Note: the PDK is modified. The flow below ran on IHP SG13G2 with a modified .lib file, in which the cells' delays, pin capacitances and power were randomly rescaled. The results are therefore not those of the original IHP SG13G2. The other PDK files (.lef, .gds, wire RC) are unchanged.

### src/rtl/keccak_pkg.sv
// Shared Keccak constants: slice geometry, z-counter width and the chi FSM state encoding.
package keccak_pkg;
   localparam int SLICE_W   = 25;
   localparam int SLICE_CNT = 64;
   localparam int CNT_W     = 6;

   typedef logic [SLICE_W-1:0] slice_t;
   typedef logic [CNT_W-1:0]   cnt_t;

   localparam logic [2:0] ST_IDLE   = 3'd0;
   localparam logic [2:0] ST_READ   = 3'd1;
   localparam logic [2:0] ST_CHI    = 3'd2;
   localparam logic [2:0] ST_WRITE  = 3'd3;
   localparam logic [2:0] ST_CNT_UP = 3'd4;
   localparam logic [2:0] ST_DONE   = 3'd5;
   localparam logic [2:0] ST_RUN    = 3'd6;
endpackage

### src/rtl/chi_slice.sv
// Combinational Keccak chi on one 25-bit slice; bit index is 5*y+x.
module chi_slice
   import keccak_pkg::*;
(
   input  logic [SLICE_W-1:0] i_slice,
   output logic [SLICE_W-1:0] o_slice
);

   always_comb begin
      o_slice = '0;
      for (int y = 0; y < 5; y++) begin
         for (int x = 0; x < 5; x++) begin
            o_slice[5*y+x] = i_slice[5*y+x] ^
                             (~i_slice[5*y+((x+1)%5)] & i_slice[5*y+((x+2)%5)]);
         end
      end
   end

endmodule

### src/rtl/chi_stage.sv
// Chi step over all 64 slices of the Keccak state held in external slice memory.
// Define CHI_STAGE_PIPELINE_EN for the single-state streaming variant (one slice per cycle).
module chi_stage
   import keccak_pkg::*;
(
   input  logic               clk,
   input  logic               rst,
   input  logic               chi_en,
   output logic               mem_rd_en,
   output logic [CNT_W-1:0]   mem_rd_addr,
   input  logic [SLICE_W-1:0] mem_rdata,
   output logic               mem_wr_en,
   output logic [CNT_W-1:0]   mem_wr_addr,
   output logic [SLICE_W-1:0] mem_wdata,
   output logic               busy,
   output logic               done
);

   logic [2:0] r_state;
   logic [2:0] w_state_nxt;
   cnt_t       r_cnt;
   slice_t     r_res;
   slice_t     w_chi;
   logic       r_hold;
   logic       w_start;
   logic       w_carry;

   chi_slice u_chi (
      .i_slice (mem_rdata),
      .o_slice (w_chi)
   );

   // A request still high in Done must see one full Idle cycle before it restarts.
   always_ff @(posedge clk or negedge rst) begin
      if (!rst) r_hold <= 1'b0;
      else      r_hold <= (r_state == ST_DONE);
   end

   assign w_start = (r_state == ST_IDLE) && chi_en && !r_hold;
   assign w_carry = (r_cnt == cnt_t'(SLICE_CNT-1));
   assign busy    = (r_state != ST_IDLE);
   assign done    = (r_state == ST_DONE);

`ifdef CHI_STAGE_PIPELINE_EN
   logic   r_rd_done;
   logic   r_vld_p1;
   cnt_t   r_addr_p1;
   logic   r_vld_p2;
   cnt_t   r_addr_p2;
   logic   w_rd;
   logic   w_last_wr;

   assign w_rd      = (r_state == ST_RUN) && !r_rd_done;
   assign w_last_wr = r_vld_p2 && (r_addr_p2 == cnt_t'(SLICE_CNT-1));

   always_comb begin
      w_state_nxt = r_state;
      case (r_state)
         ST_IDLE: if (w_start) w_state_nxt = ST_RUN;
         ST_RUN:  if (w_last_wr) w_state_nxt = ST_DONE;
         ST_DONE: w_state_nxt = ST_IDLE;
         default: w_state_nxt = ST_IDLE;
      endcase
   end

   always_ff @(posedge clk or negedge rst) begin
      if (!rst) begin
         r_state   <= ST_IDLE;
         r_cnt     <= '0;
         r_rd_done <= 1'b0;
         r_vld_p1  <= 1'b0;
         r_addr_p1 <= '0;
         r_vld_p2  <= 1'b0;
         r_addr_p2 <= '0;
         r_res     <= '0;
      end else begin
         r_state <= w_state_nxt;
         if (r_state == ST_IDLE) begin
            r_cnt     <= '0;
            r_rd_done <= 1'b0;
         end else if (w_rd) begin
            r_cnt <= r_cnt + cnt_t'(1);
            if (w_carry) r_rd_done <= 1'b1;
         end
         // p1: read data returns from memory
         r_vld_p1  <= w_rd;
         r_addr_p1 <= w_rd ? r_cnt : '0;
         // p2: chi result registered, written back this cycle
         r_vld_p2  <= r_vld_p1;
         r_addr_p2 <= r_addr_p1;
         if (r_vld_p1) r_res <= w_chi;
      end
   end

   assign mem_rd_en   = w_rd;
   assign mem_rd_addr = w_rd ? r_cnt : '0;
   assign mem_wr_en   = (r_state == ST_RUN) && r_vld_p2;
   assign mem_wr_addr = mem_wr_en ? r_addr_p2 : '0;
   assign mem_wdata   = mem_wr_en ? r_res : '0;
`else
   always_comb begin
      w_state_nxt = r_state;
      case (r_state)
         ST_IDLE:   if (w_start) w_state_nxt = ST_READ;
         ST_READ:   w_state_nxt = ST_CHI;
         ST_CHI:    w_state_nxt = ST_WRITE;
         ST_WRITE:  w_state_nxt = ST_CNT_UP;
         ST_CNT_UP: w_state_nxt = w_carry ? ST_DONE : ST_READ;
         ST_DONE:   w_state_nxt = ST_IDLE;
         default:   w_state_nxt = ST_IDLE;
      endcase
   end

   always_ff @(posedge clk or negedge rst) begin
      if (!rst) begin
         r_state <= ST_IDLE;
         r_cnt   <= '0;
         r_res   <= '0;
      end else begin
         r_state <= w_state_nxt;
         if (r_state == ST_IDLE)        r_cnt <= '0;
         else if (r_state == ST_CNT_UP) r_cnt <= r_cnt + cnt_t'(1);
         if (r_state == ST_CHI) r_res <= w_chi;
      end
   end

   assign mem_rd_en   = (r_state == ST_READ);
   assign mem_rd_addr = mem_rd_en ? r_cnt : '0;
   assign mem_wr_en   = (r_state == ST_WRITE);
   assign mem_wr_addr = mem_wr_en ? r_cnt : '0;
   assign mem_wdata   = mem_wr_en ? r_res : '0;
`endif

endmodule

### config.mk
export PLATFORM = ihp-sg13g2
export DESIGN_NAME = chi_stage
export DESIGN_NICKNAME = d
export VERILOG_FILES = /design/src/rtl/keccak_pkg.sv /design/src/rtl/chi_slice.sv /design/src/rtl/chi_stage.sv
export SDC_FILE = /design/constraint.sdc
export NUM_CORES = 1
export LEC_CHECK = 0
export ABC_AREA = 1
export BUFFER_PORTS_ARGS = -buffer_cell sg13g2_buf_4
export CORE_MARGIN = 20
export CORE_UTILIZATION = 40
export CTS_BUF_LIST = sg13g2_buf_2
export CTS_CLUSTER_SIZE = 8
export DETAILED_ROUTE_END_ITERATION = 6
export GPL_TIMING_DRIVEN = 0
export HOLD_SLACK_MARGIN = 0.03
export LIB_FILES = /design/modified/sg13g2_stdcell_typ_1p20V_25C.lib
export PLACE_DENSITY = 0.67
export REMOVE_ABC_BUFFERS = 1
export SLEW_MARGIN = 40
export SYNTH_ARGS = -nofsm -noshare
export SYNTH_HDL_FRONTEND = slang
export SYNTH_SLANG_ARGS = --single-unit
### constraint.sdc
create_clock -name clk -period 3.75 [get_ports clk]
set_input_delay 0.5625 -clock clk [delete_from_list [all_inputs] [get_ports clk]]
set_output_delay 0.5625 -clock clk [all_outputs]
set_load 0.02 [all_outputs]
### ihp-sg13g2_excerpts/config.mk
# Some lines of ihp-sg13g2/config.mk
# A value set with ?= is a default, which the design's own settings replace.
export DONT_USE_CELLS += \
sg13g2_lgcp_1 \
sg13g2_sighold \
sg13g2_slgcp_1 \
sg13g2_dfrbp_2
export CORE_MARGIN ?= 17.5
export PLACE_DENSITY ?= 0.65
export MIN_ROUTING_LAYER    ?= Metal2
export MAX_ROUTING_LAYER    ?= Metal5
### ihp-sg13g2_excerpts/tech.lef
# Some lines of ihp-sg13g2/lef/sg13g2_tech.lef
LAYER Metal1
  TYPE ROUTING ;
  DIRECTION HORIZONTAL ;
  PITCH 0.42 ;
  WIDTH 0.16 ;
END Metal1
LAYER Metal2
  TYPE ROUTING ;
  DIRECTION VERTICAL ;
  PITCH 0.48 ;
  WIDTH 0.20 ;
END Metal2
LAYER Metal3
  TYPE ROUTING ;
  DIRECTION HORIZONTAL ;
  PITCH 0.42 ;
  WIDTH 0.20 ;
END Metal3
LAYER Metal4
  TYPE ROUTING ;
  DIRECTION VERTICAL ;
  PITCH 0.48 ;
  WIDTH 0.20 ;
END Metal4
LAYER Metal5
  TYPE ROUTING ;
  DIRECTION HORIZONTAL ;
  PITCH 0.42 ;
  WIDTH 0.20 ;
END Metal5
# Some lines of ihp-sg13g2/lef/sg13g2_stdcell.lef
SITE CoreSite
  CLASS CORE ;
  SIZE 0.48 BY 3.78 ;
END CoreSite
### ihp-sg13g2_excerpts/setRC.tcl
# Some lines of ihp-sg13g2/setRC.tcl
# Resistance in kohm and capacitance in pF, per um of wire. Final timing uses extracted values instead.
set_layer_rc -layer Metal2 -resistance 2.53519E-03 -capacitance 1.69121E-04
set_layer_rc -layer Metal3 -resistance 1.54329E-03 -capacitance 1.82832E-04
set_layer_rc -layer Metal4 -resistance 6.31424E-04 -capacitance 1.66454E-04
set_layer_rc -layer Metal5 -resistance 6.84051E-04 -capacitance 8.57431E-05
set_wire_rc -signal -resistance 2.07259E-03 -capacitance 1.73072E-04
set_wire_rc -clock -resistance 2.48603E-03 -capacitance 1.44812E-04
### ihp-sg13g2_excerpts/modified/cells.lib
/* Modified .lib (not the original IHP SG13G2 values) */
/* Excerpt of the modified library that the flow read. Cells: for some kinds of gate, the type with
   the most instances after synthesis of the first run. It also covers part of the worst setup path
   after synthesis of the first run. Delay tables are given for some arcs of that path, cut to the
   rows and columns near its slews and loads. The other tables are samples, cut to their first index
   points. Everything else is left out. */
/* /design/modified/sg13g2_stdcell_typ_1p20V_25C.lib (modified) */
library (sg13g2_stdcell_typ_1p20V_25C) {
  delay_model : table_lookup;
  capacitive_load_unit (1,pf);
  leakage_power_unit : "1pW";
  time_unit : "1ns";
  voltage_unit : "1V";
  input_threshold_pct_fall : 50;
  input_threshold_pct_rise : 50;
  nom_voltage : 1.2;
  output_threshold_pct_fall : 50;
  output_threshold_pct_rise : 50;
  slew_lower_threshold_pct_fall : 20;
  slew_lower_threshold_pct_rise : 20;
  slew_upper_threshold_pct_fall : 80;
  slew_upper_threshold_pct_rise : 80;
  power_lut_template (POWER_7x7ds1) {
    variable_1 : input_transition_time;
    variable_2 : total_output_net_capacitance;
  }
  lu_table_template (TIMING_DELAY_7x7ds1) {
    variable_1 : input_net_transition;
    variable_2 : total_output_net_capacitance;
  }
  power_lut_template (passive_POWER_7x1ds1) {
    variable_1 : input_transition_time;
  }
  cell (sg13g2_a21oi_1) {
    area : 9.072;
    cell_leakage_power : 103.029;
    pin (Y) {
      direction : "output";
      function : "!((A1*A2)+B1)";
      timing () {
        related_pin : "A1";
        timing_sense : negative_unate;
        timing_type : combinational;
        cell_rise (TIMING_DELAY_7x7ds1) {
          index_1 ("0.0186, 0.0966");
          index_2 ("0.001, 0.0234, 0.039");
          values ( \
            "0.0492557, 0.187638, 0.282173", \
            "0.0762802, 0.22172, 0.3167" \
          );
        }
      }
    }
    pin (A1) {
      direction : "input";
      capacitance : 0.00370712;
    }
    pin (A2) {
      direction : "input";
      capacitance : 0.00375087;
    }
    pin (B1) {
      direction : "input";
      capacitance : 0.0035403;
    }
  }
  cell (sg13g2_and2_1) {
    area : 9.072;
    cell_leakage_power : 110.088;
    pin (X) {
      direction : "output";
      function : "(A*B)";
      timing () {
        related_pin : "A";
        timing_sense : positive_unate;
        timing_type : combinational;
        cell_rise (TIMING_DELAY_7x7ds1) {
          index_1 ("0.0186, 0.0966");
          index_2 ("0.001, 0.0234, 0.039");
          values ( \
            "0.0722643, 0.147239, 0.194876", \
            "0.107351, 0.183387, 0.23094" \
          );
        }
      }
    }
    pin (A) {
      direction : "input";
      capacitance : 0.00353416;
    }
    pin (B) {
      direction : "input";
      capacitance : 0.00352521;
    }
  }
  cell (sg13g2_buf_8) {
    area : 23.5872;
    cell_leakage_power : 602.64;
    pin (X) {
      direction : "output";
      function : "A";
      timing () {
        related_pin : "A";
        timing_sense : positive_unate;
        timing_type : combinational;
        cell_rise (TIMING_DELAY_7x7ds1) {
          index_1 ("0.0186, 0.0966");
          index_2 ("0.001, 0.1872");
          values ( \
            "0.0743076, 0.171186", \
            "0.124592, 0.223034" \
          );
        }
      }
    }
    pin (A) {
      direction : "input";
      capacitance : 0.00813749;
    }
  }
  cell (sg13g2_dfrbpq_1) {
    area : 48.9888;
    cell_leakage_power : 495.201;
    pin (Q) {
      direction : "output";
      function : "IQ";
      timing () {
        related_pin : "CLK";
        timing_sense : non_unate;
        timing_type : rising_edge;
        cell_rise (TIMING_DELAY_7x7ds1) {
          index_1 ("0.0186, 0.0966");
          index_2 ("0.0234, 0.039");
          values ( \
            "0.270298, 0.323144", \
            "0.316836, 0.369823" \
          );
        }
      }
    }
    pin (CLK) {
      direction : "input";
      capacitance : 0.00329592;
      internal_power () {
        rise_power (passive_POWER_7x1ds1) {
          index_1 ("0.0186, 0.0966, 0.174");
          values ( \
            "0.0182272, 0.0175898, 0.0176334" \
          );
        }
      }
    }
    pin (D) {
      direction : "input";
      capacitance : 0.00168935;
    }
    pin (RESET_B) {
      direction : "input";
      capacitance : 0.00605313;
    }
    ff (IQ,IQN) {
      clear : "RESET_B'";
      clocked_on : "CLK";
      next_state : "D";
    }
  }
  cell (sg13g2_inv_1) {
    area : 5.4432;
    cell_leakage_power : 31.5016;
    pin (Y) {
      direction : "output";
      function : "!(A)";
      timing () {
        related_pin : "A";
        timing_sense : negative_unate;
        timing_type : combinational;
        cell_fall (TIMING_DELAY_7x7ds1) {
          index_1 ("0.3294, 0.6408");
          index_2 ("0.001, 0.0234");
          values ( \
            "0.076122, 0.24138", \
            "0.0982539, 0.330929" \
          );
        }
      }
    }
    pin (A) {
      direction : "input";
      capacitance : 0.00321154;
    }
  }
  cell (sg13g2_inv_8) {
    area : 18.144;
    pin (Y) {
      direction : "output";
      function : "!(A)";
      timing () {
        related_pin : "A";
        timing_sense : negative_unate;
        timing_type : combinational;
        cell_fall (TIMING_DELAY_7x7ds1) {
          index_1 ("0.0966, 0.174");
          index_2 ("0.001, 0.1872");
          values ( \
            "0.0369909, 0.140284", \
            "0.0460764, 0.18068" \
          );
        }
      }
    }
    pin (A) {
      direction : "input";
      capacitance : 0.0251448;
    }
  }
  cell (sg13g2_nand2_1) {
    area : 7.2576;
    cell_leakage_power : 57.6844;
    pin (Y) {
      direction : "output";
      function : "!(A*B)";
      timing () {
        related_pin : "A";
        timing_sense : negative_unate;
        timing_type : combinational;
        cell_rise (TIMING_DELAY_7x7ds1) {
          index_1 ("0.0186, 0.0966, 0.174");
          index_2 ("0.001, 0.0234, 0.039");
          values ( \
            "0.0306693, 0.117261, 0.17563", \
            "0.0590026, 0.174843, 0.235293", \
            "0.0731421, 0.220466, 0.288136" \
          );
        }
      }
    }
    pin (A) {
      direction : "input";
      capacitance : 0.00308795;
    }
    pin (B) {
      direction : "input";
      capacitance : 0.00318659;
    }
  }
  cell (sg13g2_nor2_1) {
    area : 7.2576;
    cell_leakage_power : 43.9495;
    pin (Y) {
      direction : "output";
      function : "!(A+B)";
      timing () {
        related_pin : "B";
        timing_sense : negative_unate;
        timing_type : combinational;
        cell_rise (TIMING_DELAY_7x7ds1) {
          index_1 ("0.174, 0.3294");
          index_2 ("0.001, 0.0234, 0.039");
          values ( \
            "0.0947034, 0.316842, 0.439425", \
            "0.117299, 0.39512, 0.530377" \
          );
        }
      }
      internal_power () {
        related_pin : "B";
        rise_power (POWER_7x7ds1) {
          index_1 ("0.0186, 0.0966");
          index_2 ("0.001, 0.0234, 0.039");
          values ( \
            "0.0019538, 0.00231924, 0.00232143", \
            "0.00188083, 0.00209769, 0.00212875" \
          );
        }
      }
    }
    pin (A) {
      direction : "input";
      capacitance : 0.00389207;
    }
    pin (B) {
      direction : "input";
      capacitance : 0.0037364;
    }
  }
  cell (sg13g2_nor3_1) {
    area : 9.072;
    pin (Y) {
      direction : "output";
      function : "!(A+B+C)";
      timing () {
        related_pin : "C";
        timing_sense : negative_unate;
        timing_type : combinational;
        cell_rise (TIMING_DELAY_7x7ds1) {
          index_1 ("0.0186, 0.0966, 0.174");
          index_2 ("0.0234, 0.039, 0.0648");
          values ( \
            "0.34291, 0.525973, 0.828223", \
            "0.382329, 0.56611, 0.86919", \
            "0.422967, 0.606329, 0.909709" \
          );
        }
      }
    }
    pin (A) {
      direction : "input";
      capacitance : 0.00385405;
    }
    pin (B) {
      direction : "input";
      capacitance : 0.00386849;
    }
    pin (C) {
      direction : "input";
      capacitance : 0.00371041;
    }
  }
  cell (sg13g2_o21ai_1) {
    area : 9.072;
    cell_leakage_power : 69.652;
    pin (Y) {
      direction : "output";
      function : "!((A1+A2)*B1)";
      timing () {
        related_pin : "A1";
        timing_sense : negative_unate;
        timing_type : combinational;
        cell_rise (TIMING_DELAY_7x7ds1) {
          index_1 ("0.0186, 0.0966");
          index_2 ("0.001, 0.0234, 0.039");
          values ( \
            "0.0862255, 0.288479, 0.426969", \
            "0.122999, 0.330281, 0.469137" \
          );
        }
      }
    }
    pin (A1) {
      direction : "input";
      capacitance : 0.00407958;
    }
    pin (A2) {
      direction : "input";
      capacitance : 0.00404213;
    }
    pin (B1) {
      direction : "input";
      capacitance : 0.00388365;
    }
  }
  cell (sg13g2_xnor2_1) {
    area : 14.5152;
    cell_leakage_power : 144.128;
    pin (Y) {
      direction : "output";
      function : "!(A^B)";
      timing () {
        related_pin : "A";
        timing_sense : non_unate;
        timing_type : combinational;
        cell_rise (TIMING_DELAY_7x7ds1) {
          index_1 ("0.0186, 0.0966, 0.174");
          index_2 ("0.001, 0.0234");
          values ( \
            "0.0788743, 0.270302", \
            "0.11881, 0.316945", \
            "0.143618, 0.357232" \
          );
        }
      }
      internal_power () {
        related_pin : "B";
        rise_power (POWER_7x7ds1) {
          index_1 ("0.0186, 0.0966");
          index_2 ("0.001, 0.0234, 0.039");
          values ( \
            "0.0103411, 0.0102981, 0.0100635", \
            "0.00990271, 0.0101077, 0.0100579" \
          );
        }
      }
    }
    pin (A) {
      direction : "input";
      capacitance : 0.00781429;
    }
    pin (B) {
      direction : "input";
      capacitance : 0.00707275;
    }
  }
}
Results with the modified .lib:
After elaboration in Yosys (flattened, before gate mapping)
Index checks and enable logic that the tools add are counted.

cells by class
  add/subtract/negate cells = 1
  $mul = 0
  divide/modulo/power cells = 0
  magnitude comparators = 0
  eq/ne operators = 7
  shift-type cells = 0
  mux-type cells = 8
  bitwise logic cells = 75
  reductions and logical operators = 6

operator list
  operator                                             count
  AND 1 bit                                            25
  2-to-1 mux 25 bit                                    1
  inverter 1 bit                                       25
  bitwise XOR 1 bit                                    25
  2-to-1 mux 6 bit                                     4
  one-hot mux 3 bit (5 select lines)                   1
  adder 6 x 1 -> 6 bit, second input constant          1
  equality test 3 x 2 -> 1 bit, second input constant  2
  equality test 3 bit, second input constant           2
  equality test 6 bit, second input constant           1
  2-to-1 mux 3 bit                                     2
  equality test 3 x 1 -> 1 bit, second input constant  1
  zero test 3 bit                                      1
  nonzero test 3 bit                                   1
  logical AND 1 bit                                    2
  inequality test 2 bit, second input constant         1
  nonzero test 2 bit                                   1
  zero test 1 bit                                      1

storage, ports and cells
  bits in registers = 35
  bits in latches = 0
  memory bits (writable) = 0
  ROM bits = 0
  input port bits = 28
  word-level logic and storage cells = 101
  memories kept = 0

Longest topological paths before layout
Gate-level depths: netlist of the first run.

  word-level depth = 5
  gate-level depth with buffers = 7
  mapped depth without buffers = 7

Modules after synthesis
A second synthesis of the first run with hierarchy kept.

unflattened totals
  cell total of the unflattened synthesis = 279
  area total of the unflattened synthesis = 4162.2 sq um

modules (own cells, without submodules)
  module     times used  cells an instance  area an instance (sq um)  seq. area each (sq um)
  chi_stage  1           154                3028.2                    1714.6
  chi_slice  1           125                1134.0                    0.0

Worst setup path after synthesis of the first run
OpenSTA, ideal clock, no wires.

  kind = reg2out
  from = register r_state[0]
  to = output port mem_rd_addr[0]
  arrival = 1322 ps
  required time = 3188 ps
  path slack = 1866 ps
  cell stages (with the launch flop) = 5
  path buffers = 0
  cells stage by stage = dfrbpq_1 -> inv_8 -> nor3_1 -> inv_1 -> nor2_1

on the way
  longest elaborated chain between the ends = 2

RTL lines
  what                          RTL line          source
  start: declaration            chi_stage.sv:19   logic [2:0] r_state;
  start signal: assignment      chi_stage.sv:120  r_state <= w_state_nxt;
  equality test 3 x 1 -> 1 bit  chi_stage.sv:127  assign mem_rd_en = (r_state == ST_READ);
  net mem_rd_en                 chi_stage.sv:9    output logic mem_rd_en,
  2-to-1 mux 6 bit              chi_stage.sv:128  assign mem_rd_addr = mem_rd_en ? r_cnt : '0;
  end: declaration              chi_stage.sv:10   output logic [CNT_W-1:0] mem_rd_addr,

The timed path passes the listed nets, and every way through them passes these cells.

Worst setup path in the final report of the first run
  from = register r_state[1]
  to = output port mem_wdata[19]

on the way
  longest elaborated chain between the ends = 2

RTL lines
  what                          RTL line          source
  equality test 3 x 2 -> 1 bit  chi_stage.sv:129  assign mem_wr_en = (r_state == ST_WRITE);
  2-to-1 mux 25 bit             chi_stage.sv:131  assign mem_wdata = mem_wr_en ? r_res : '0;
  end: declaration              chi_stage.sv:14   output logic [SLICE_W-1:0] mem_wdata,

No other way between the ends.

Use of the excerpt's cells after synthesis of the first run
cells by type
  cell              count  total area (sq um)
  nor2_1            41     297.6
  inv_1             36     196.0
  dfrbpq_1          35     1714.6
  nand2_1           33     239.5
  a21oi_1           27     244.9
  xnor2_1           25     362.9
  and2_1            25     226.8
  buf_8             7      165.1
  nor3_1            4      36.3
  o21ai_1           4      36.3
  inv_8             1      18.1
  other types (10)  17     172.3
  total             255    3710.4

Worst setup path after synthesis of the first run, arc by arc
OpenSTA, ideal clock, no wires.

launch
  kind = reg2out
  launch clock arrival = 0.0000 ns

arcs
  cell      timing arc  edge in and out  input transition (ns)  fanout  load capacitance (pF)  arc delay (ns)  arrival at the output (ns)
  dfrbpq_1  CLK -> Q    rise -> rise     0.0000                 2       0.0330                 0.2916          0.2916
  inv_8     A -> Y      rise -> fall     0.1725                 4       0.0200                 0.0596          0.3511
  nor3_1    C -> Y      fall -> rise     0.0438                 3       0.0271                 0.3994          0.7506
  inv_1     A -> Y      rise -> fall     0.4952                 6       0.0218                 0.2752          1.0257
  nor2_1    B -> Y      fall -> rise     0.2028                 1       0.0200                 0.2961          1.3218

end of the path
  arrival = 1.3218 ns
  required time = 3.1875 ns
  path slack = 1.8657 ns

Results with the modified .lib:
==> results of run 1 <==
routing by layer:
metal	wire length, microns	share of wire, %	up-vias
Metal1	-	-	983
Metal2	3800	51	788
Metal3	3560	48	4
Metal4	28	0.38	0
Metal5	0	0	-
cell usage in the layout, fill, tap and decap left out, drive strengths merged:
| cell type | count |
|---|---|
| xnor2 | 25 |
| o21ai | 4 |
| dfrbpq | 35 |
| a21oi | 27 |
| nand4 | 1 |
| a22oi | 1 |
| nand2 | 34 |
| nand2b | 1 |
| nand3 | 4 |
| nor2 | 44 |
| buf | 95 |
| and2 | 25 |
| nor3 | 5 |
| inv | 46 |
| nor2b | 1 |
critical path, stage by stage, from the launching register on:
cell and delay (ns):
dfrbpq_1 0.36, inv_4 0.07, nor3_2 0.20, buf_1 0.26, buf_1 0.31, and2_1 0.16, buf_4 0.14
power groups by stage:
stage                     Sequential, mW  Combinational (mW)  Clock (mW)
after floorplan                    0.879              0.0357           0
after global placement             0.881              0.0652           0
after detailed placement           0.881              0.0686           0
after CTS                          0.863              0.0685       0.165
after global routing               0.863              0.0746       0.180
final                              0.863              0.0680       0.160
per-stage QoR:
stage | total power, mW | cell area, sq um | utilization (%) | setup slack [ns] | hold WS (ns)
final | 1.09 | 4770 | 54.8 | 1.34 | 0.414
after global routing | 1.12 | 4770 | 54.8 | 1.15 | 0.412
after CTS | 1.10 | 4770 | 54.8 | 1.28 | 0.415
after detailed placement | 0.949 | 4660 | 53.5 | 1.71 | 0.386
after global placement | 0.946 | 4530 | 52.0 | 1.00 | 0.384
after floorplan | 0.915 | 3550 | - | 1.50 | 0.370
sequential cells by signal, indices dropped and copies added, names as in the netlist:
name	count
r_state	3
r_res	25
r_cnt	6
r_hold	1
cell families (layout without fill, tap and decap cells):
family	after synthesis	in the layout	share of synthesized area, %
and+or+nand+nor	115	115	24.9
buffers and inverters	48	141	11.2
DFF	35	35	46.2
AOI/OAI and AO/OA	32	32	7.87
xor gates and xnor gates	25	25	9.78
worst paths after layout:
path | to | slack (ns) | start
setup / recovery | mem_wdata[19] | 1.34 | r_state[1]
hold / removal | r_res[21] | 0.41 | r_res[21]
setup reg to reg | r_res[19] | 1.72 | r_state[0]
min in group asynchronous | r_cnt[5] | 0.67 | rst
max in group asynchronous | r_res[9] | 2.39 | rst
hold reg to reg | r_res[21] | 0.41 | r_res[21]
layout make-up:
cell class                      instances  area (sq um)  share of cell area (%)
Clock inverter                          5          27.2                   0.570
Inverter                               41           250                    5.25
Timing Repair Buffer                   86          1120                    23.4
Sequential cell                        35          1710                    35.9
Multi-Input combinational cell        172          1580                    33.1
Clock buffer                            9          81.6                    1.71
==> results.yml, run 1 <==
global_route:
  grtUsageTotal_pct: 5.88
  gr-max-usage-layer: "Metal2"
  grt_overflow: 0
  grt_pass1_wl_microns: 11800
  metal4_usage_pct: 0
  antenna_found_initial: 0
  grtUsagemetal3_pct: 9.85
  grt_max_degree: 9
  metal2_usage_pct: 14.2
  grt_pass1_vias: 1942
worst_setup_path:
  critPathLaunchType: "flip-flop"
  cp_max_fo: 8
  cp.arrival_ns: 1.85
  cp_data_required_time_ns: 3.19
  path_class: "reg2out"
  r2r_cells: 9
  endpoint_kind: "primary output"
timing:
  post-route-min-period_ns: 2.41
  slew_headroom_pct: 86.0
  drv_slew: 0
  fin_skew_ns: 0.0114
  final-setup-viol-count: 0
  tns_ns: 0
  finalHoldViolCount: 0
  drv_fanout: 0
  rsz0062_at_grt: "false"
  worstMarginPinSlew_ns: 0.352
  fin_crit_sh_pct: 64.2
  max_freq_mhz: 415
finish:
  area_delta_synth_final_pct: 28.6
  layoutNonFillerInstCount: 348
  fillers: 511
  antennaDiodeCount: 0
  nets: 373
  drive_gt1_share_pct: 25.0
drt:
  drt-initial-drc-count: 52
  via_per_inst: 5.10
  drc_errors: 0
  drt_pass1_iterations: 4
  drt_wl_total_microns: 7390
  num_vias: 1775
  wl_per_cell_microns: 21.2
  ant_nets: 0
floorplanning:
  num_rows: 24
  fp.dieH_microns: 136
  ioPinCount: 69
  fp.dieArea_sq_um: 18600
  die_w_microns: 136
  coreArea_sq_um: 8710
  tap_cells: 0
  initial_core_util_pct: 42.6
job:
  drv_cap: 0
power_and_ir_drop:
  switching_share_pct: 12.0
  powerDensity_nw_per_um2: 229
  p_leak_nw: 152
  pwr-share-clk_pct: 14.6
  seqPwrFrac_pct: 79.1
  power_switching_uw: 131
  p_comb_share_pct: 6.2
  p_int_uw: 959
  vdd.ir_drop.worst_uv: 3040
cts:
  clkTransAtPathRegs_ns: 0.09
  cts_tree: "done"
  clkLatencyLatePin_ns: 0.34
  h-tree-depth: 3
  postCtsSetupRepairBufs: 0
  numCtsBuffers: 9
  cts-root-buf: "buf_2"
  clock-sinks: 35
  holdBufCountCts: 0
  post_cts_resized: 0
  clk_path_buf_depth: 2
synthesis:
  synth.cell_area_sq_um: 3710
  ys_warn_count: 1
  syn_avg_cell_area_sq_um: 14.6
  synthTopCellsByCount: "nor2_1 (41), inv_1 (36), dfrbpq_1 (35), nand2_1 (33), a21oi_1 (27)"
  synth_flop_cell: "dfrbpq_1"
  synthCells: 255
  seq_area_frac_synth_pct: 46.2
  synth_top_cell_area_share_pct: 46.2
  ys_ff_latch: 35
  synth_cell_types: 21
  synthTopCellsByArea: "dfrbpq_1 (46%), xnor2_1 (9.8%), nor2_1 (8.0%)"
  synth.most_common_cell: "nor2_1"
  yosysTopAreaCell: "dfrbpq_1"
place:
  post-place-cells: 334
  globalplace.congestion: 0.539
  dpl.hpwl_microns: 6150
  port-buffer-count: 68
hold_path:
  holdPathStages: 2
  hp-class: "reg2reg"
outcome:
  status: "finished, final reports clean"
No activity file was read; power rests on OpenSTA's default activity.
==> inputs of run 2 (changes only) <==
- PLACE_DENSITY: 0.67 -> 0.69
- clock period: 3.75 -> 1.9 ns (I/O delays scaled with it)
Results with the modified .lib:
==> run 2 against run 1 <==
Compared with the run above:
- flip-flop and latch count did not move
- critical path depth rose by 1
- critical path type unchanged
- first-iteration DRC count rose by 27%
- clock skew rose by 0.0014 ns
- via count fell by 2.0%
- register-to-register slack got worse by 1.5 ns
- clock power rose by 97%
- die area did not move
- final cell count rose by 0.57%
- sequential power rose by 97%
- hold slack got worse by 0.24 ns
- global-route usage rose by 0.20 points
==> results.yml, run 2 (synthesis gave the netlist of run 1 again) <==
finish:
  antennaDiodeCount: 0
  final_cell_mix: "buf_4 (69), nor2_1 (41), inv_1 (40)"
  fin_util_pct: 55.6
  nets: 375
  reg_top3: "r_res x25, r_cnt x6, r_state x3"
  fillers: 514
  largest_reg_flops: 25
  area_delta_synth_final_pct: 30.6
  regMostFlops: "r_res"
  mostFrequentLayoutCell: "buf_4"
  drive_gt1_share_pct: 28.0
  layoutNonFillerInstCount: 350
  stdcell_area_sq_um: 4850
timing:
  drv_slew: 0
  fin_skew_ns: 0.0128
  max_freq_mhz: 560
  rsz0062_at_grt: "true"
  post-route-min-period_ns: 1.79
  drv_fanout: 0
  final-setup-viol-count: 0
  finalHoldViolCount: 0
  fin_crit_sh_pct: 94.0
  worstMarginPinSlew_ns: 0.365
  slew_headroom_pct: 85.4
drt:
  ant_nets: 0
  via_per_inst: 4.97
  dr_wl_metal4_microns: 40
  wl_per_cell_microns: 21.8
  wl_metal2_microns: 4040
  drt_wl_total_microns: 7650
  wl_metal3_microns: 3560
  top_layer: "Metal4"
  drc_errors: 0
  drt-initial-drc-count: 66
  drt_pass1_iterations: 4
  num_vias: 1740
worst_setup_path:
  crit_chain: "inv_4 > nor3_2 > buf_8 > buf_8 > inv_2 > nor2_1 > buf_4"
  endpoint_kind: "primary output"
  path_common_cell: "buf_8"
  endpoint: "mem_wr_addr[1]"
  crit_slowest_cell: "dfrbpq_2"
  cp_data_required_time_ns: 1.62
  rrSetupSlack_ns: 0.19
  critPathLaunchType: "flip-flop"
  cp.arrival_ns: 1.50
  slowest_delay_ns: 0.30
  reg2reg_from: "r_state[2]"
  crit_start: "r_state[1]"
  r2r_cells: 9
  worstReg2RegEnd: "r_res[15]"
  path_class: "reg2out"
  cp_max_fo: 8
cts:
  clkLatencyLatePin_ns: 0.35
  cts_tree: "done"
  clk_path_buf_depth: 2
  cts-root-buf: "buf_2"
  clkTransAtPathRegs_ns: 0.08
  h-tree-depth: 3
  clock-sinks: 35
  numCtsBuffers: 9
job:
  drv_cap: 0
power_and_ir_drop:
  vdd.ir_drop.worst_uv: 4240
  powerDensity_nw_per_um2: 444
  p_leak_nw: 152
floorplanning:
  num_rows: 24
  fp.dieArea_sq_um: 18600
  coreArea_sq_um: 8710
  initial_core_util_pct: 42.6
  fp.dieH_microns: 136
  ioPinCount: 69
  die_w_microns: 136
  tap_cells: 0
global_route:
  antenna_found_initial: 0
  grtUsageTotal_pct: 6.08
  grt_overflow: 0
  grt_max_degree: 9
  grt_pass1_vias: 1872
  grt_pass1_wl_microns: 12100
place:
  port-buffer-count: 68
  dpl_cell_area_sq_um: 4660
  dpl.hpwl_microns: 6250
  globalplace.congestion: 0.551
  post-place-cells: 333
outcome:
  status: "finished, final reports clean"
hold_path:
  hp-class: "in2reg"
## run 2: changes by cell type in the layout (fill, tap and decap cells not counted)
cell | before | now
dfrbpq_1 | 35 | 33
buf_1 | 18 | 13
buf_4 | 68 | 69
buf_2 | 9 | 13
buf_8 | 0 | 2
inv_2 | 2 | 3
nor3_1 | 4 | 3
inv_1 | 41 | 40
nor3_2 | 1 | 2
dfrbpq_2 | 0 | 2
## run 2: repair_timing
item                                    CTS  global route
setup buffers                             0             3
endpoints found under the setup margin   40            30
hold buffers                              0             0
resized for setup                        11             5
## run 2: cell type report
cell class | count | area, sq um | area share [%]
sequential | 35 | 1720 | 35.5
inverter | 41 | 252 | 5.20
timing repair buffer | 88 | 1180 | 24.3
multi-input combinational | 172 | 1590 | 32.8
clock buffer | 9 | 81.6 | 1.68
clock inverter | 5 | 27.2 | 0.562
## run 2: worst max-delay path, delay by kind of cell (launching register included)
kind,cells,cell delay [ns]
flops,1,0.30
buf+inv,5,0.60
simple gates,2,0.26
## run 2: power by group
part           internal, mW  switching [mW]
clock network         0.131           0.185
registers              1.68          0.0196
logic                0.0786          0.0547
## run 2: worst min path at each step
stage                    from          to  slack [ns]  cells past startpoint
floorplan            r_res[0]    r_res[0]        0.37                      2
global placement    r_res[24]   r_res[24]        0.38                      2
detailed placement   r_res[2]    r_res[2]        0.39                      2
CTS                    chi_en  r_state[0]        0.16                      3
global route           chi_en  r_state[0]        0.12                      3
finish                 chi_en  r_state[0]        0.17                      3
## run 2: through the flow
stage	setup WS, ns	TNS (ns)	power (mW)	hold WS, ns
2_1_floorplan	-0.0765	-0.459	1.81	0.370
3_3_place_gp	-0.567	-14.84	1.87	0.383
3_5_place_dp	-0.0734	-0.190	1.87	0.388
4_1_cts	0.0288	0	2.17	0.157
5_1_grt	-0.0227	-0.0786	2.21	0.122
6_report	0.114	0	2.15	0.171
## run 2: metal layers
| metal | track usage (%) | vias up |
|---|---|---|
| Metal1 | - | 990 |
| Metal2 | 15.2 | 738 |
| Metal3 | 9.75 | 12 |
| Metal4 | 0 | 0 |
| Metal5 | 0 | - |
==> inputs of run 3 (changes only) <==
- CORE_UTILIZATION: 40 -> 30
- PLACE_DENSITY: 0.69 -> 0.55
Results with the modified .lib:
==> run 3 against run 2 <==
Compared with the run above:
- clock power hardly changed
- maximum frequency is 0.15% lower
- cell area hardly changed
- total power hardly changed
- utilization is 14 points lower
- hold slack worse by 0.0091 ns
- highest routed layer unchanged
- wire length is 3.8% higher
- flip-flop and latch count stayed put
- worst setup slack worse by 0.0028 ns
- largest cell class unchanged
- combinational power hardly changed
- non-clock buffer count is 1 higher
==> results.yml, run 3 (synthesis gave the netlist of run 1 again) <==
outcome:
  status: "finished, final reports clean"
cts:
  h-tree-depth: 3
  numCtsBuffers: 9
  clock-sinks: 35
  cts-root-buf: "buf_2"
  clkTransAtPathRegs_ns: 0.09
  clk_path_buf_depth: 2
  cts_tree: "done"
  holdBufCountCts: 0
  clkLatencyLatePin_ns: 0.35
worst_setup_path:
  slowest_delay_ns: 0.30
  critPathLaunchType: "flip-flop"
  crit_slowest_cell: "dfrbpq_2"
  cp_max_fo: 7
  path_class: "reg2out"
  crit_start: "r_state[1]"
  cp_data_required_time_ns: 1.62
  cp.arrival_ns: 1.50
  crit_chain: "inv_4 > nor3_2 > buf_8 > buf_4 > inv_4 > nor2_1 > buf_4"
  reg2reg_from: "r_state[2]"
  endpoint_kind: "primary output"
floorplanning:
  fp.dieH_microns: 151
  num_rows: 28
  coreArea_sq_um: 11700
  initial_core_util_pct: 31.6
  die_w_microns: 151
  ioPinCount: 69
  fp.dieArea_sq_um: 22900
  tap_cells: 0
power_and_ir_drop:
  p_int_mw: 1.89
  switching_share_pct: 12.0
  pwr-share-clk_pct: 14.7
  powerDensity_nw_per_um2: 444
  p_comb_share_pct: 6.2
  vdd.ir_drop.worst_uv: 8510
  power_switching_uw: 258
  p_leak_nw: 234
  seqPwrFrac_pct: 79.1
finish:
  fin_util_pct: 41.3
  drive_gt1_share_pct: 28.5
  nets: 376
  reg_top3: "r_res x25, r_cnt x6, r_state x3"
  final_cell_mix: "buf_4 (69), inv_1 (40), nor2_1 (40)"
  largest_reg_flops: 25
  area_delta_synth_final_pct: 30.7
  antennaDiodeCount: 0
  regMostFlops: "r_res"
  mostFrequentLayoutCell: "buf_4"
  stdcell_area_sq_um: 4850
  layoutNonFillerInstCount: 351
timing:
  slew_headroom_pct: 85.4
  fin_skew_ns: 0.0133
  worstMarginPinSlew_ns: 0.367
  post-route-min-period_ns: 1.79
  hold_slack_ns: 0.162
  fin_crit_sh_pct: 94.1
  drv_fanout: 0
  finalHoldViolCount: 0
  drv_slew: 0
  max_freq_mhz: 559
  final-setup-viol-count: 0
job:
  drv_cap: 0
global_route:
  grt_pass1_wl_microns: 12700
  grt_overflow: 0
  grtUsageTotal_pct: 4.98
  antenna_found_initial: 0
  grt_pass1_vias: 1989
  grt_max_degree: 9
hold_path:
  min_from: "chi_en"
  hp-class: "in2reg"
place:
  dpl.hpwl_microns: 6570
  dpl_cell_area_sq_um: 4660
  globalplace.congestion: 0.544
  port-buffer-count: 68
  post-place-cells: 334
drt:
  drt-initial-drc-count: 48
  drt_wl_total_microns: 7940
  num_vias: 1745
  wl_per_cell_microns: 22.6
  drc_errors: 0
  drt_pass1_iterations: 4
  via_per_inst: 4.97
  ant_nets: 0
run 3: per-stage QoR:
| stage | power [mW] | TNS (ns) | setup slack (ns) |
|---|---|---|---|
| 2_1_floorplan | 1.81 | -0.459 | -0.0765 |
| 3_3_place_gp | 1.87 | -18.10 | -0.622 |
| 3_5_place_dp | 1.87 | 0 | 0.0697 |
| 4_1_cts | 2.17 | -0.0162 | -0.0112 |
| 5_1_grt | 2.21 | -0.00262 | -0.00262 |
| 6_report | 2.15 | 0 | 0.112 |
run 3: worst paths after layout:
path / end / slack, ns / cells past startpoint
setup / recovery: mem_wr_addr[0] / 0.11 / 7
hold / removal: r_state[0] / 0.16 / 3
setup reg to reg: r_res[8] / 0.28 / 8
hold reg to reg: r_res[5] / 0.41 / 2
max in group asynchronous: r_cnt[1] / 0.84 / 3
min in group asynchronous: r_hold / 0.18 / 1
run 3: routing by layer:
layer	global-route usage, %	vias up	routed length [microns]	part of all wire (%)
Metal1	-	988	-	-
Metal4	0	0	25	0.31
Metal2	11.5	751	4100	52
Metal3	8.73	6	3820	48
Metal5	0	-	0	0
run 3: timing repair:
item	CTS	global route
setup buffers	0	3
hold endpoints to repair	0	0
resized for setup	6	10
endpoints found under the setup margin	38	38
run 3: power groups by stage:
stage / clock network [mW] / registers, mW / logic [mW]
6_report: 0.316 / 1.70 / 0.133
3_3_place_gp: 0 / 1.74 / 0.130
5_1_grt: 0.358 / 1.70 / 0.147
4_1_cts: 0.328 / 1.70 / 0.135
3_5_place_dp: 0 / 1.74 / 0.135
2_1_floorplan: 0 / 1.73 / 0.0705
run 3: final cells by class:
| type | count | area, sq um |
|---|---|---|
| Sequential cell | 35 | 1720 |
| Fill cell | 793 | 6890 |
| Clock buffer | 9 | 81.6 |
| Multi-Input combinational cell | 172 | 1590 |
| Clock inverter | 5 | 27.2 |
| Inverter | 41 | 256 |
| Timing Repair Buffer | 89 | 1170 |
run 3: critical path, delay by kind of cell, from the launching register on:
family,cells,cell delay (ns)
buffers and inverters,5,0.60
flip-flops,1,0.30
AND/OR/NAND/NOR,2,0.25
